**src/rtl/operand_sequencer_3x16.sv**
```systemverilog
// operand_sequencer_3x16: loads three operands from a valid/ready stream, then scans the mux selector 0..2.
module operand_sequencer_3x16 #(
  parameter int DATA_W      = 16,
  parameter int HOLD_CYCLES = 1
) (
  input  logic              clk,
  input  logic              reset,
  input  logic              start,
  input  logic              in_valid,
  input  logic [DATA_W-1:0] in_data,
  output logic              in_ready,
  output logic [DATA_W-1:0] reg1,
  output logic [DATA_W-1:0] reg2,
  output logic [DATA_W-1:0] reg3,
  output logic [1:0]        selector,
  output logic              mux_enable,
  output logic              busy,
  output logic              done
);
  typedef enum logic [1:0] {IDLE, LOAD, SCAN, DONE} state_t;
  state_t state, next;
  logic [1:0] word_cnt;
  logic [7:0] hold_cnt;
  logic accept, hold_end;
  assign accept   = state == LOAD && in_valid;
  assign hold_end = hold_cnt == 8'(HOLD_CYCLES - 1);
  always_comb begin
    next = state == IDLE ? (start ? LOAD : IDLE)
         : state == LOAD ? (accept && word_cnt == 2'd2 ? SCAN : LOAD)
         : state == SCAN ? (hold_end && selector == 2'd2 ? DONE : SCAN)
         : IDLE;
    in_ready   = state == LOAD;
    mux_enable = state == SCAN;
    busy       = state == LOAD || state == SCAN;
    done       = state == DONE;
  end
  always_ff @(posedge clk) begin
    if (reset) begin
      state    <= IDLE;
      reg1     <= '0;
      reg2     <= '0;
      reg3     <= '0;
      word_cnt <= '0;
      hold_cnt <= '0;
      selector <= '0;
    end else begin
      state <= next;
      if (accept) begin
        word_cnt <= word_cnt == 2'd2 ? 2'd0 : word_cnt + 2'd1;
        if (word_cnt == 2'd0) reg1 <= in_data;
        if (word_cnt == 2'd1) reg2 <= in_data;
        if (word_cnt == 2'd2) reg3 <= in_data;
      end
      // selector wraps to 0 on leaving SCAN so it reads 0 everywhere else
      if (state == SCAN) begin
        hold_cnt <= hold_end ? 8'd0 : hold_cnt + 8'd1;
        if (hold_end) selector <= selector == 2'd2 ? 2'd0 : selector + 2'd1;
      end
    end
  end
endmodule

```
**config.mk**
```make
export PLATFORM = ihp-sg13g2
export DESIGN_NAME = operand_sequencer_3x16
export DESIGN_NICKNAME = d
export VERILOG_FILES = /design/src/rtl/operand_sequencer_3x16.sv
export SDC_FILE = /design/constraint.sdc
export NUM_CORES = 1
export LEC_CHECK = 0
export BUFFER_PORTS_ARGS = -buffer_cell sg13g2_buf_2
export CAP_MARGIN = 15
export CORE_ASPECT_RATIO = 1.2
export CORE_MARGIN = 35
export CORE_UTILIZATION = 40
export DETAILED_ROUTE_END_ITERATION = 10
export GPL_ROUTABILITY_DRIVEN = 1
export PLACE_DENSITY = 0.71
export SYNTH_ARGS = -nofsm -noshare
export SYNTH_HDL_FRONTEND = slang
export SYNTH_SLANG_ARGS = --single-unit
```
**constraint.sdc**
```tcl
create_clock -name clk -period 1.9 [get_ports clk]
set_input_delay 0.19 -clock clk [delete_from_list [all_inputs] [get_ports clk]]
set_output_delay 0.19 -clock clk [all_outputs]
set_load 0.05 [all_outputs]
```
==> run summary, run 1 <==
Die ar.: 33,500 µm²
HP Start: in_data[11]
Seq/Total Area, Yosys: 0.595
max_slew headroom: 0.865
Inserted Diodes: 0
Nets: 465
final std cell area, no fill: 6580 µm²
Worst-path clk slew: 0.03 ns
Peak Freq: 0.703 GHz
clk root buf: buf_4
pin count of the biggest net entering global routing: 17
TritonCTS clock tree: built
post-CTS setup buffers: 0
WS Path Type: reg2reg
DP HPWL: 9.65 mm
status: finished, violations left
Remaining Overflow, GRT: 0
clock period minus worst slack: 1.42 ns
initial antenna violation count: 0
fin crit share: 0.749
area post-placement: 6170 µm²
Die Ht: 194 µm
Row Count: 32
DRT Pass-1 Iters: 4
number of port buffers: 73
total wire length: 11.8 mm
CP Capture Type: register
Reg-to-Reg Start: state[1]
die width: 173 µm
RSZ-0062 raised after global routing: false
worst reg2reg path depth: 6
Synth-to-Final Area Change: 28.8%
Final ANT Viol Nets: 0
Avg WL per Cell: 26.4 µm
core area: 12,400 µm²
failing checks: fanout limit
Yosys top cell by area: dfrbpq_1
worst-margin pin slew: 0.338 ns
post-cts hold buffer count: 0
starting density of the core: 0.411
Max Clock Skew: 0.00437 ns
commonest non-fill, non-tap cell in the layout: nand2_1
share of cells above drive strength 1: 0.258
synthesized area per cell: 17.8 µm²
# clock sinks: 62
max-fanout violation count: 1
synthesized netlist cell count: 287
complex-gate fraction of the synthesized area: 0.107
H-tree depth: 4
DR vias/cell: 5.16
First DRT Iteration DRCs: 102
Hold Crit Class: in2reg
synth top area cells: dfrbpq_1 59%, nand2_1 11%, a21oi_1 7.6%
Worst EP required: 2.11 ns
global-route wire length before repair: 17.5 mm
Max VDD drop: 7.92 mV
Tap Count: 0
Final GP Congestion: 0.543
TNS Setup: 0 ns
hold depth: 3
max-cap violations: 0
Critical Path AT: 1.63 ns
Final Hold Viols: 0
CP Max Fanout: 8
Yosys top cell area share: 0.595
vias in the first global route: 2,418
number of buffers created by CTS: 17
latest clock arrival within the worst-skew pair: 0.33 ns
largest family of logic cells by synthesized area: simple AND/OR/NAND/NOR gates
endpoints failing setup: 0
power per cell area: 448 nW/µm²
area of the mapped netlist: 5110 µm²
count of different cell masters after synthesis: 31
Crit Reg-Reg Endpoint: reg1[15]
total number of vias: 2,295
Leak: 393 nW
Yosys warnings: 1
xor/xnor cell area share of the yosys netlist: 0.0227
most frequent cells in the layout: 77 x nand2_1, 73 x buf_2, 62 x dfrbpq_1, 62 x tiehi, 43 x a21oi_1
WHS Endpoint: reg1[11]
post-synthesis simple-gate area fraction: 0.233
R2R Setup Slk: 0.48 ns
GRT Resource Usage Total: 0.0487
num ports: 74
post-synthesis mux area share: 0
Max clock buf depth: 2
startpoint class of the critical path: register
DRC: 0
Slew Viols, Final: 0
Yosys reg bits: 62
cts repair resizes: 0
## how the worst max path moves through the flow
| stage | from | to | slack, ns | depth (start not counted) |
|---|---|---|---|---|
| after floorplan | state[0] | busy | 0.83 | 2 |
| after global placement | in_valid | reg1[15] | 0.54 | 7 |
| after detailed placement | in_valid | reg1[15] | 0.46 | 7 |
| after CTS | state[1] | reg1[15] | 0.47 | 6 |
| after global routing | state[1] | reg1[2] | 0.31 | 6 |
| final | state[1] | reg1[15] | 0.48 | 6 |
## state kept, by name, summed over array words and instances, names as in the netlist
register,flops
reg1,16
reg3,16
selector,2
word_cnt,2
reg2,16
hold_cnt,8
state,2
## per-layer routing
| metal | wire length, µm | global-route usage |
|---|---|---|
| Metal5 | 0 | 0 |
| Metal4 | 320 | 0 |
| Metal3 | 5110 | 0.0765 |
| Metal2 | 6330 | 0.124 |
## cells by family (layout without fill, tap and decap cells)
kind of cell    count (synthesis)  in the layout
xor+xnor                        8              8
simple gates                  143            143
compound gates                 54             54
buf+inv                        19            116
other cells                     1             62
flops                          62             62
## metrics by stage
step / util / setup WS, ns / total power [mW] / instances / hold WS, ns
floorplan: - / 0.826 / 1.92 / 348 / 0.289
global placement: 0.497 / 0.543 / 1.97 / 426 / 0.286
detailed placement: 0.497 / 0.462 / 1.97 / 426 / 0.290
CTS: 0.529 / 0.470 / 2.97 / 445 / 0.0336
global route: 0.529 / 0.309 / 3.05 / 445 / 0.0180
finish: 0.529 / 0.478 / 2.95 / 445 / 0.0451
## synth_stat cells
| library cell | instances |
|---|---|
| o21ai_1 | 1 |
| and3_1 | 1 |
| nor4_1 | 3 |
| xor2_1 | 3 |
| inv_2 | 1 |
| nor2b_1 | 2 |
| nor2_1 | 12 |
| buf_2 | 5 |
| tiehi | 1 |
| nand2b_1 | 20 |
| nand2_1 | 77 |
| inv_1 | 1 |
| xnor2_1 | 5 |
| nor2_2 | 1 |
| nand3b_1 | 2 |
| and2_1 | 2 |
| dfrbpq_1 | 62 |
| buf_8 | 3 |
| nand2b_2 | 1 |
| nand3_1 | 3 |
| a21oi_2 | 10 |
| buf_1 | 7 |
| buf_4 | 2 |
| nor3_1 | 4 |
| nor2b_2 | 1 |
| or2_2 | 1 |
| nor3_2 | 1 |
| nand2_2 | 9 |
| nand4_1 | 2 |
| a21oi_1 | 43 |
| or2_1 | 1 |
## final cells by class
class / instances / area [µm²]
fill: 724 / 5850
sequential: 62 / 3040
multi-input combinational: 205 / 1850
timing repair buffer: 95 / 822
tie: 62 / 450
clock buffer: 17 / 392
inverter: 2 / 12.7
clock inverter: 2 / 10.9
## report_power, final
| part | switching (mW) | internal (mW) |
|---|---|---|
| Clock | 0.358 | 0.636 |
| Combinational | 0.105 | 0.0475 |
| Sequential | 0.00869 | 1.79 |
| Total | 0.472 | 2.48 |
## worst max-delay path: stages, from the launching register on
cell	delay (ns)
dfrbpq_1	0.21
nand3b_1	0.33
nor3_2	0.26
buf_1	0.16
buf_1	0.16
nand2b_1	0.11
a21oi_2	0.06
Note: power is estimated with default switching activity, not from simulation.
==> inputs of run 2 (changes only) <==
--- a/config.mk
+++ b/config.mk
@@ -5,6 +5,7 @@
 export SDC_FILE = /design/constraint.sdc
 export NUM_CORES = 1
 export LEC_CHECK = 0
+export ABC_AREA = 1
 export BUFFER_PORTS_ARGS = -buffer_cell sg13g2_buf_2
 export CAP_MARGIN = 15
 export CORE_ASPECT_RATIO = 1.2
@@ -12,7 +13,7 @@
 export CORE_UTILIZATION = 40
 export DETAILED_ROUTE_END_ITERATION = 10
 export GPL_ROUTABILITY_DRIVEN = 1
-export PLACE_DENSITY = 0.71
+export PLACE_DENSITY = 0.74
 export SYNTH_ARGS = -nofsm -noshare
 export SYNTH_HDL_FRONTEND = slang
 export SYNTH_SLANG_ARGS = --single-unit
==> constraint.sdc (replaced) <==
create_clock -name clk -period 1.3 [get_ports clk]
set_input_delay 0.13 -clock clk [delete_from_list [all_inputs] [get_ports clk]]
set_output_delay 0.13 -clock clk [all_outputs]
set_load 0.05 [all_outputs]
==> run 2 against run 1 <==
  * The run still ends with fanout limit unresolved
  * Sequential power up 48%
  * Combinational power up 78%
  * Core utilization up 2.4 points
  * First-iteration DRC count up 7.8%
  * Final area down 0.61%
  * Wire length down 8.4%
  * Global-route usage down 0.33 points
  * Sequential share of layout area up 0.28 points
  * Non-clock buffer count up 12
  * Setup slack worse by 0.33 ns
  * Register-to-register slack worse by 0.33 ns
  * Power up 48%
  * Critical path type unchanged
==> run summary, run 2 <==
Final ANT Viol Nets: 0 (unchanged)
post-synthesis simple-gate area fraction: 0.0810 (-0.152)
worst path bufs/invs: 3 (+1)
Seq/Total Area, Yosys: 0.619 (+0.0242)
setup ws final: 0.144 ns (-0.334 ns)
die width: 171 µm (-1.2%)
power per cell area: 669 nW/µm² (+49%)
clock period minus worst slack: 1.16 ns (-0.266 ns)
number of fill cells in the layout: 675 (-6.8%)
placed insts: 444 (+4.2%)
Nets: 484 (+4.1%)
Critical Path Max Stage Delay: 0.25 ns (-0.08 ns)
area post-placement: 6120 µm² (-0.91%)
synthesized area per cell: 16.6 µm² (-6.5%)
global-route wire length before repair: 15.9 mm (-9.2%)
slowest cell on the critical path: nand3_1
Worst path top cell family by delay: simple AND/OR/NAND/NOR gates
vias in the first global route: 2,322 (-4.0%)
Tap Count: 0 (unchanged)
Die ar.: 32,700 µm² (-2.4%)
WHS Endpoint: reg1[2]
Avg WL per Cell: 23.2 µm (-12%)
max-cap violations: 0 (unchanged)
Seq pwr share: 0.607 (-0.004)
worst reg2reg path depth: 6 (unchanged)
# clock sinks: 62 (unchanged)
largest family of logic cells by synthesized area: compound AO/OA/AOI/OAI gates
CP Capture Type: register
core area: 11,800 µm² (-4.9%)
hold depth: 3 (unchanged)
count of different cell masters after synthesis: 20 (-35%)
Synth Flop Type: dfrbpq_1
Yosys top cell by area: dfrbpq_1
Clk pwr share: 0.331 (-0.006)
HP Start: in_data[2]
status: finished, violations left
Hold Crit Class: in2reg
RSZ-0062 raised after global routing: false
Critical Path AT: 1.36 ns (-0.27 ns)
max_slew headroom: 0.907 (+0.0416)
TritonCTS clock tree: built
final non-filler cell total: 464 (+4.3%)
xor/xnor cell area share of the yosys netlist: 0 (-0.0227)
post-synthesis mux area share: 0 (unchanged)
NetSw: 0.729 mW (+54%)
CP Depth: 6 (unchanged)
final std cell area, no fill: 6540 µm² (-0.61%)
initial antenna violation count: 0 (unchanged)
number of port buffers: 73 (unchanged)
DR vias/cell: 5.01 (-2.8%)
starting density of the core: 0.415 (+0.00444)
H-tree depth: 4 (unchanged)
First DRT Iteration DRCs: 110 (+7.8%)
Final GP Congestion: 0.524 (-3.4%)
pin count of the biggest net entering global routing: 17 (unchanged)
most frequent CP cell: buf_1
latest clock arrival within the worst-skew pair: 0.33 ns (about the same)
DP HPWL: 8.93 mm (-7.5%)
Max clock buf depth: 2 (unchanged)
Yosys top cell area share: 0.619 (+0.0242)
P_int: 3.65 mW (+47%)
Worst EP required: 1.50 ns (-0.61 ns)
Pwr Total: 4.38 mW (+48%)
Max Clock Skew: 0.00346 ns (-0.000909 ns)
total number of vias: 2,325 (+1.3%)
commonest non-fill, non-tap cell in the layout: buf_2
Die Ht: 191 µm (-1.3%)
DP Worst Slack: 0.147 ns (-0.316 ns)
number of buffers created by CTS: 17 (unchanged)
fin crit share: 0.889 (+0.141)
share of cells above drive strength 1: 0.213 (-0.0451)
Yosys reg bits: 62 (unchanged)
cts repair resizes: 0 (unchanged)
Slew Viols, Final: 0 (unchanged)
complex-gate fraction of the synthesized area: 0.198 (+0.0912)
DRC: 0 (unchanged)
Comb pwr share: 0.062 (+0.010)
Synth top cells by count: 62 x dfrbpq_1, 60 x inv_1, 56 x a21oi_1
Remaining Overflow, GRT: 0 (unchanged)
clk root buf: buf_4
CP Max Fanout: 8 (unchanged)
most frequent cells in the layout: 73 x buf_2, 62 x inv_1, 62 x dfrbpq_1, 62 x tiehi, 56 x a21oi_1
GRT Resource Usage Total: 0.0454 (-0.00329)
CP cell instances: inv_4, nor3_2, nand3_1, buf_1, buf_1, a21oi_1
Peak Freq: 0.865 GHz (+23%)
Final Hold Viols: 0 (unchanged)
synthesized netlist cell count: 295 (+2.8%)
WS Path Type: reg2reg
TNS Setup: 0 ns (unchanged)
top-count cell post-synth: dfrbpq_1
area of the mapped netlist: 4910 µm² (-3.9%)
Yosys warnings: 1 (unchanged)
sw frac: 0.167 (+0.00637)
Row Count: 31 (-3.1%)
worst-margin pin slew: 0.233 ns (-0.104 ns)
DRT Pass-1 Iters: 4 (unchanged)
R2R Setup Slk: 0.14 ns (-0.33 ns)
startpoint class of the critical path: register
synth top area cells: dfrbpq_1 62%, a21oi_1 10%, o21ai_1 9.4%
max-fanout violation count: 1 (unchanged)
Synth-to-Final Area Change: 33.2%
Inserted Diodes: 0 (unchanged)
Leak: 360 nW (-8.5%)
largest registers: reg1 (16), reg2 (16), reg3 (16)
endpoints failing setup: 0 (unchanged)
Max VDD drop: 4.81 mV (-39%)
Worst-path clk slew: 0.03 ns (about the same)
Reg-to-Reg Start: state[0]
Crit Reg-Reg Endpoint: reg1[14]
num ports: 74 (unchanged)
total wire length: 10.8 mm (-8.4%)
failing checks: fanout limit
==> run 2: changes by cell type after synthesis, sizes merged, moves of 3 or more <==
cell	change
nand2	-74
inv	+60
o21ai	+50
nand2b	-19
nand3	+5
xnor2	-5
nor2	-4
a21oi	+3
nor2b	+3
xor2	-3
==> run 2: how the worst max path moves through the flow <==
stage / from / end / slack (ns)
after CTS: state[0] / reg1[10] / 0.13
after global placement: state[0] / reg1[11] / 0.23
after floorplan: state[0] / busy / 0.28
after global routing: state[0] / reg1[14] / 0.01
final: state[0] / reg1[14] / 0.14
after detailed placement: state[0] / reg1[10] / 0.15
==> run 2: power by group through the flow <==
stage,sequential [mW],clock [mW],combinational (mW)
after floorplan,2.75,0,0.101
after global placement,2.68,0,0.267
after detailed placement,2.68,0,0.271
after CTS,2.66,1.48,0.274
after global routing,2.66,1.57,0.301
final,2.66,1.45,0.272
==> run 2: cell families after synthesis <==
kind of cell           after synthesis
AO/OA/AOI/OAI                      107
buffers and inverters               80
flip-flops                          62
other                                1
AND/OR/NAND/NOR                     45
==> run 2: repair_timing <==
action | in CTS | in global routing
endpoints found under the hold margin | 4 | 0
hold buffers | 1 | 0
setup buffers | 0 | 0
==> run 2: layout make-up <==
type                            count  area (µm²)  share of cell area
Sequential cell                    62        3040               0.465
Multi-Input combinational cell    152        1370               0.209
Timing Repair Buffer              107         934               0.143
Tie cell                           62         450              0.0688
Clock buffer                       17         392              0.0600
Inverter                           62         345              0.0527
Clock inverter                      2        10.9             0.00167
==> run 2: layer usage <==
metal,track usage,wire length [µm],vias up,share of wire
Metal2,0.119,6030,995,0.56
Metal3,0.0674,4380,57,0.41
Metal1,-,-,1273,-
Metal5,0,0,-,0
Metal4,0,373,0,0.035
==> run 2: worst register-to-register path, stage by stage, from the launching register on <==
cell and delay (ns):
dfrbpq_1 0.22, inv_4 0.04, nor3_2 0.14, nand3_1 0.25, buf_1 0.21, buf_1 0.11, a21oi_1 0.07
==> run 2: through the flow <==
step	utilization	hold WS [ns]
final	0.553	0.0214
after global routing	0.553	0.00225
after CTS	0.553	0.00859
after detailed placement	0.518	0.278
after global placement	0.518	0.274
after floorplan	-	0.268
==> inputs of run 3 (changes only) <==
--- a/config.mk
+++ b/config.mk
@@ -13,7 +13,7 @@
 export CORE_UTILIZATION = 40
 export DETAILED_ROUTE_END_ITERATION = 10
 export GPL_ROUTABILITY_DRIVEN = 1
-export PLACE_DENSITY = 0.74
+export PLACE_DENSITY = 0.72
 export SYNTH_ARGS = -nofsm -noshare
 export SYNTH_HDL_FRONTEND = slang
 export SYNTH_SLANG_ARGS = --single-unit
==> constraint.sdc (replaced) <==
create_clock -name clk -period 1.35 [get_ports clk]
set_input_delay 0.135 -clock clk [delete_from_list [all_inputs] [get_ports clk]]
set_output_delay 0.135 -clock clk [all_outputs]
set_load 0.05 [all_outputs]
==> run 3 against run 2 <==
  * The run still ends with fanout limit unresolved
  * Flip-flop and latch count unchanged
  * Largest power group unchanged
  * Global-route usage down 0.13 points
  * Die area unchanged
  * Register-to-register slack about the same
  * Clock skew down 0.0011 ns
  * Maximum frequency down 3.9%
  * Critical path depth unchanged
  * Core utilization down 0.35 points
  * Clock power down 5%
  * Combinational power down 6%
  * Via count down 1.7%
  * Final cell count down 1.5%
==> run summary, run 3 (synthesis gave the netlist of run 2 again) <==
Remaining Overflow, GRT: 0 (unchanged)
Final ANT Viol Nets: 0 (unchanged)
First DRT Iteration DRCs: 101 (-8.2%)
worst reg2reg path depth: 6 (unchanged)
CP Max Fanout: 7 (-1)
Clk pwr share: 0.330 (about the same)
number of fill cells in the layout: 682 (+1.0%)
Die Ht: 191 µm (unchanged)
cts repair resizes: 0 (unchanged)
TritonCTS clock tree: built
Max clock buf depth: 2 (unchanged)
most frequent cells in the layout: 78 x buf_2, 62 x inv_1, 62 x dfrbpq_1, 62 x tiehi, 56 x a21oi_1
worst-margin pin slew: 0.322 ns (+0.0886 ns)
sw frac: 0.164 (-0.00270)
Die ar.: 32,700 µm² (unchanged)
Comb pwr share: 0.061 (about the same)
largest registers: reg1 (16), reg2 (16), reg3 (16)
initial antenna violation count: 0 (unchanged)
Seq pwr share: 0.609 (+0.002)
Nets: 477 (-1.4%)
DP HPWL: 8.62 mm (-3.5%)
hold depth: 3 (unchanged)
status: finished, violations left
Tap Count: 0 (unchanged)
core area: 11,800 µm² (unchanged)
global-route wire length before repair: 15.5 mm (-2.2%)
WS Path Type: reg2reg
Worst EP required: 1.55 ns (+0.05 ns)
H-tree depth: 4 (unchanged)
number of port buffers: 73 (unchanged)
WL Metal2: 5.96 mm (-1.1%)
clock period minus worst slack: 1.20 ns (+0.0463 ns)
GRT Resource Usage Total: 0.0441 (-0.00132)
Hold Crit Class: in2reg
CP Capture Type: register
area post-placement: 6080 µm² (-0.68%)
Metal4 wire length: 117 µm (-69%)
Metal3 routed WL: 4.32 mm (-1.3%)
Max VDD drop: 5.61 mV (+16%)
Final Util: 0.550 (-0.00353)
P_int: 3.51 mW (-3.8%)
CP Depth: 6 (unchanged)
total wire length: 10.4 mm (-3.4%)
Final GP Congestion: 0.522 (-0.50%)
Avg WL per Cell: 22.8 µm (-1.9%)
worst path bufs/invs: 2 (-1)
max_slew headroom: 0.872 (-0.0353)
post-cts hold buffer count: 1 (unchanged)
clk root buf: buf_4
pin count of the biggest net entering global routing: 17 (unchanged)
num ports: 74 (unchanged)
Hold Slack: 0.0299 ns (+0.00847 ns)
Critical Path AT: 1.40 ns (+0.04 ns)
commonest non-fill, non-tap cell in the layout: buf_2
Worst-path clk slew: 0.03 ns (about the same)
Pwr Total: 4.20 mW (-4.1%)
slowest cell on the critical path: nand3_1
endpoints failing setup: 0 (unchanged)
Critical Path Max Stage Delay: 0.27 ns (+0.02 ns)
number of buffers created by CTS: 17 (unchanged)
Final Hold Viols: 0 (unchanged)
Max Clock Skew: 0.00237 ns (-0.00110 ns)
startpoint class of the critical path: register
total number of vias: 2,285 (-1.7%)
DRC: 0 (unchanged)
post-CTS setup buffers: 0 (unchanged)
latest clock arrival within the worst-skew pair: 0.33 ns (about the same)
Inserted Diodes: 0 (unchanged)
vias in the first global route: 2,360 (+1.6%)
RSZ-0062 raised after global routing: false
DR vias/cell: 5.00 (-0.22%)
# clock sinks: 62 (unchanged)
NetSw: 0.688 mW (-5.6%)
Synth-to-Final Area Change: 32.4%
CP cell instances: inv_4, nor3_2, nand3_1, buf_1, o21ai_1, a21oi_1
starting density of the core: 0.415 (unchanged)
power per cell area: 646 nW/µm² (-3.4%)
max-cap violations: 0 (unchanged)
die width: 171 µm (unchanged)
fin crit share: 0.891 (+0.00137)
final std cell area, no fill: 6500 µm² (-0.64%)
DRT Pass-1 Iters: 4 (unchanged)
Row Count: 31 (unchanged)
failing checks: fanout limit
Leak: 362 nW (+0.64%)
Peak Freq: 0.832 GHz (-3.9%)
max-fanout violation count: 1 (unchanged)
share of cells above drive strength 1: 0.228 (+0.0142)
Worst path top cell family by delay: simple AND/OR/NAND/NOR gates
TNS Setup: 0 ns (unchanged)
Slew Viols, Final: 0 (unchanged)
run 3: changes by cell type in the layout (fill, tap and decap cells not counted), sizes merged:
cell,delta
buf,-7
run 3: area by class of cell:
type	instances	area, µm²	share of cell area
Clock buffer	17	392	0.0603
Clock inverter	2	10.9	0.00168
Inverter	62	345	0.0531
Multi-Input combinational cell	152	1370	0.211
Sequential cell	62	3040	0.468
Tie cell	62	450	0.0693
Timing Repair Buffer	100	893	0.137
run 3: power by group through the flow:
stage / Combinational (mW) / Sequential [mW] / Clock [mW]
6_report: 0.256 / 2.56 / 1.38
2_1_floorplan: 0.0973 / 2.64 / 0
5_1_grt: 0.283 / 2.56 / 1.50
4_1_cts: 0.258 / 2.56 / 1.42
3_5_place_dp: 0.255 / 2.58 / 0
3_3_place_gp: 0.252 / 2.58 / 0
run 3: worst paths after layout:
path,end,startpoint,slack (ns)
max,reg1[9],state[0],0.15
min,reg1[7],in_data[7],0.03
max reg2reg,reg1[9],state[0],0.15
min reg2reg,reg1[13],reg1[13],0.28
run 3: stage by stage:
| step | setup WS, ns | instances |
|---|---|---|
| global placement | 0.223 | 437 |
| finish | 0.148 | 457 |
| detailed placement | 0.152 | 437 |
| global route | 0.00233 | 457 |
| CTS | 0.146 | 457 |
| floorplan | 0.325 | 356 |
run 3: worst reg2reg max path: cells and delay by family, from the launching register on:
kind / cells / stage delay [ns]
AO/OA/AOI/OAI: 2 / 0.18
buffers and inverters: 2 / 0.27
AND/OR/NAND/NOR: 2 / 0.41
flip-flops: 1 / 0.22
run 3: routing by layer:
layer | global-route usage | vias to the layer above | share of wire
Metal1 | - | 1266 | -
Metal2 | 0.114 | 976 | 0.57
Metal3 | 0.0671 | 39 | 0.42
Metal4 | 0 | 4 | 0.011
Metal5 | 0 | - | 0.00077
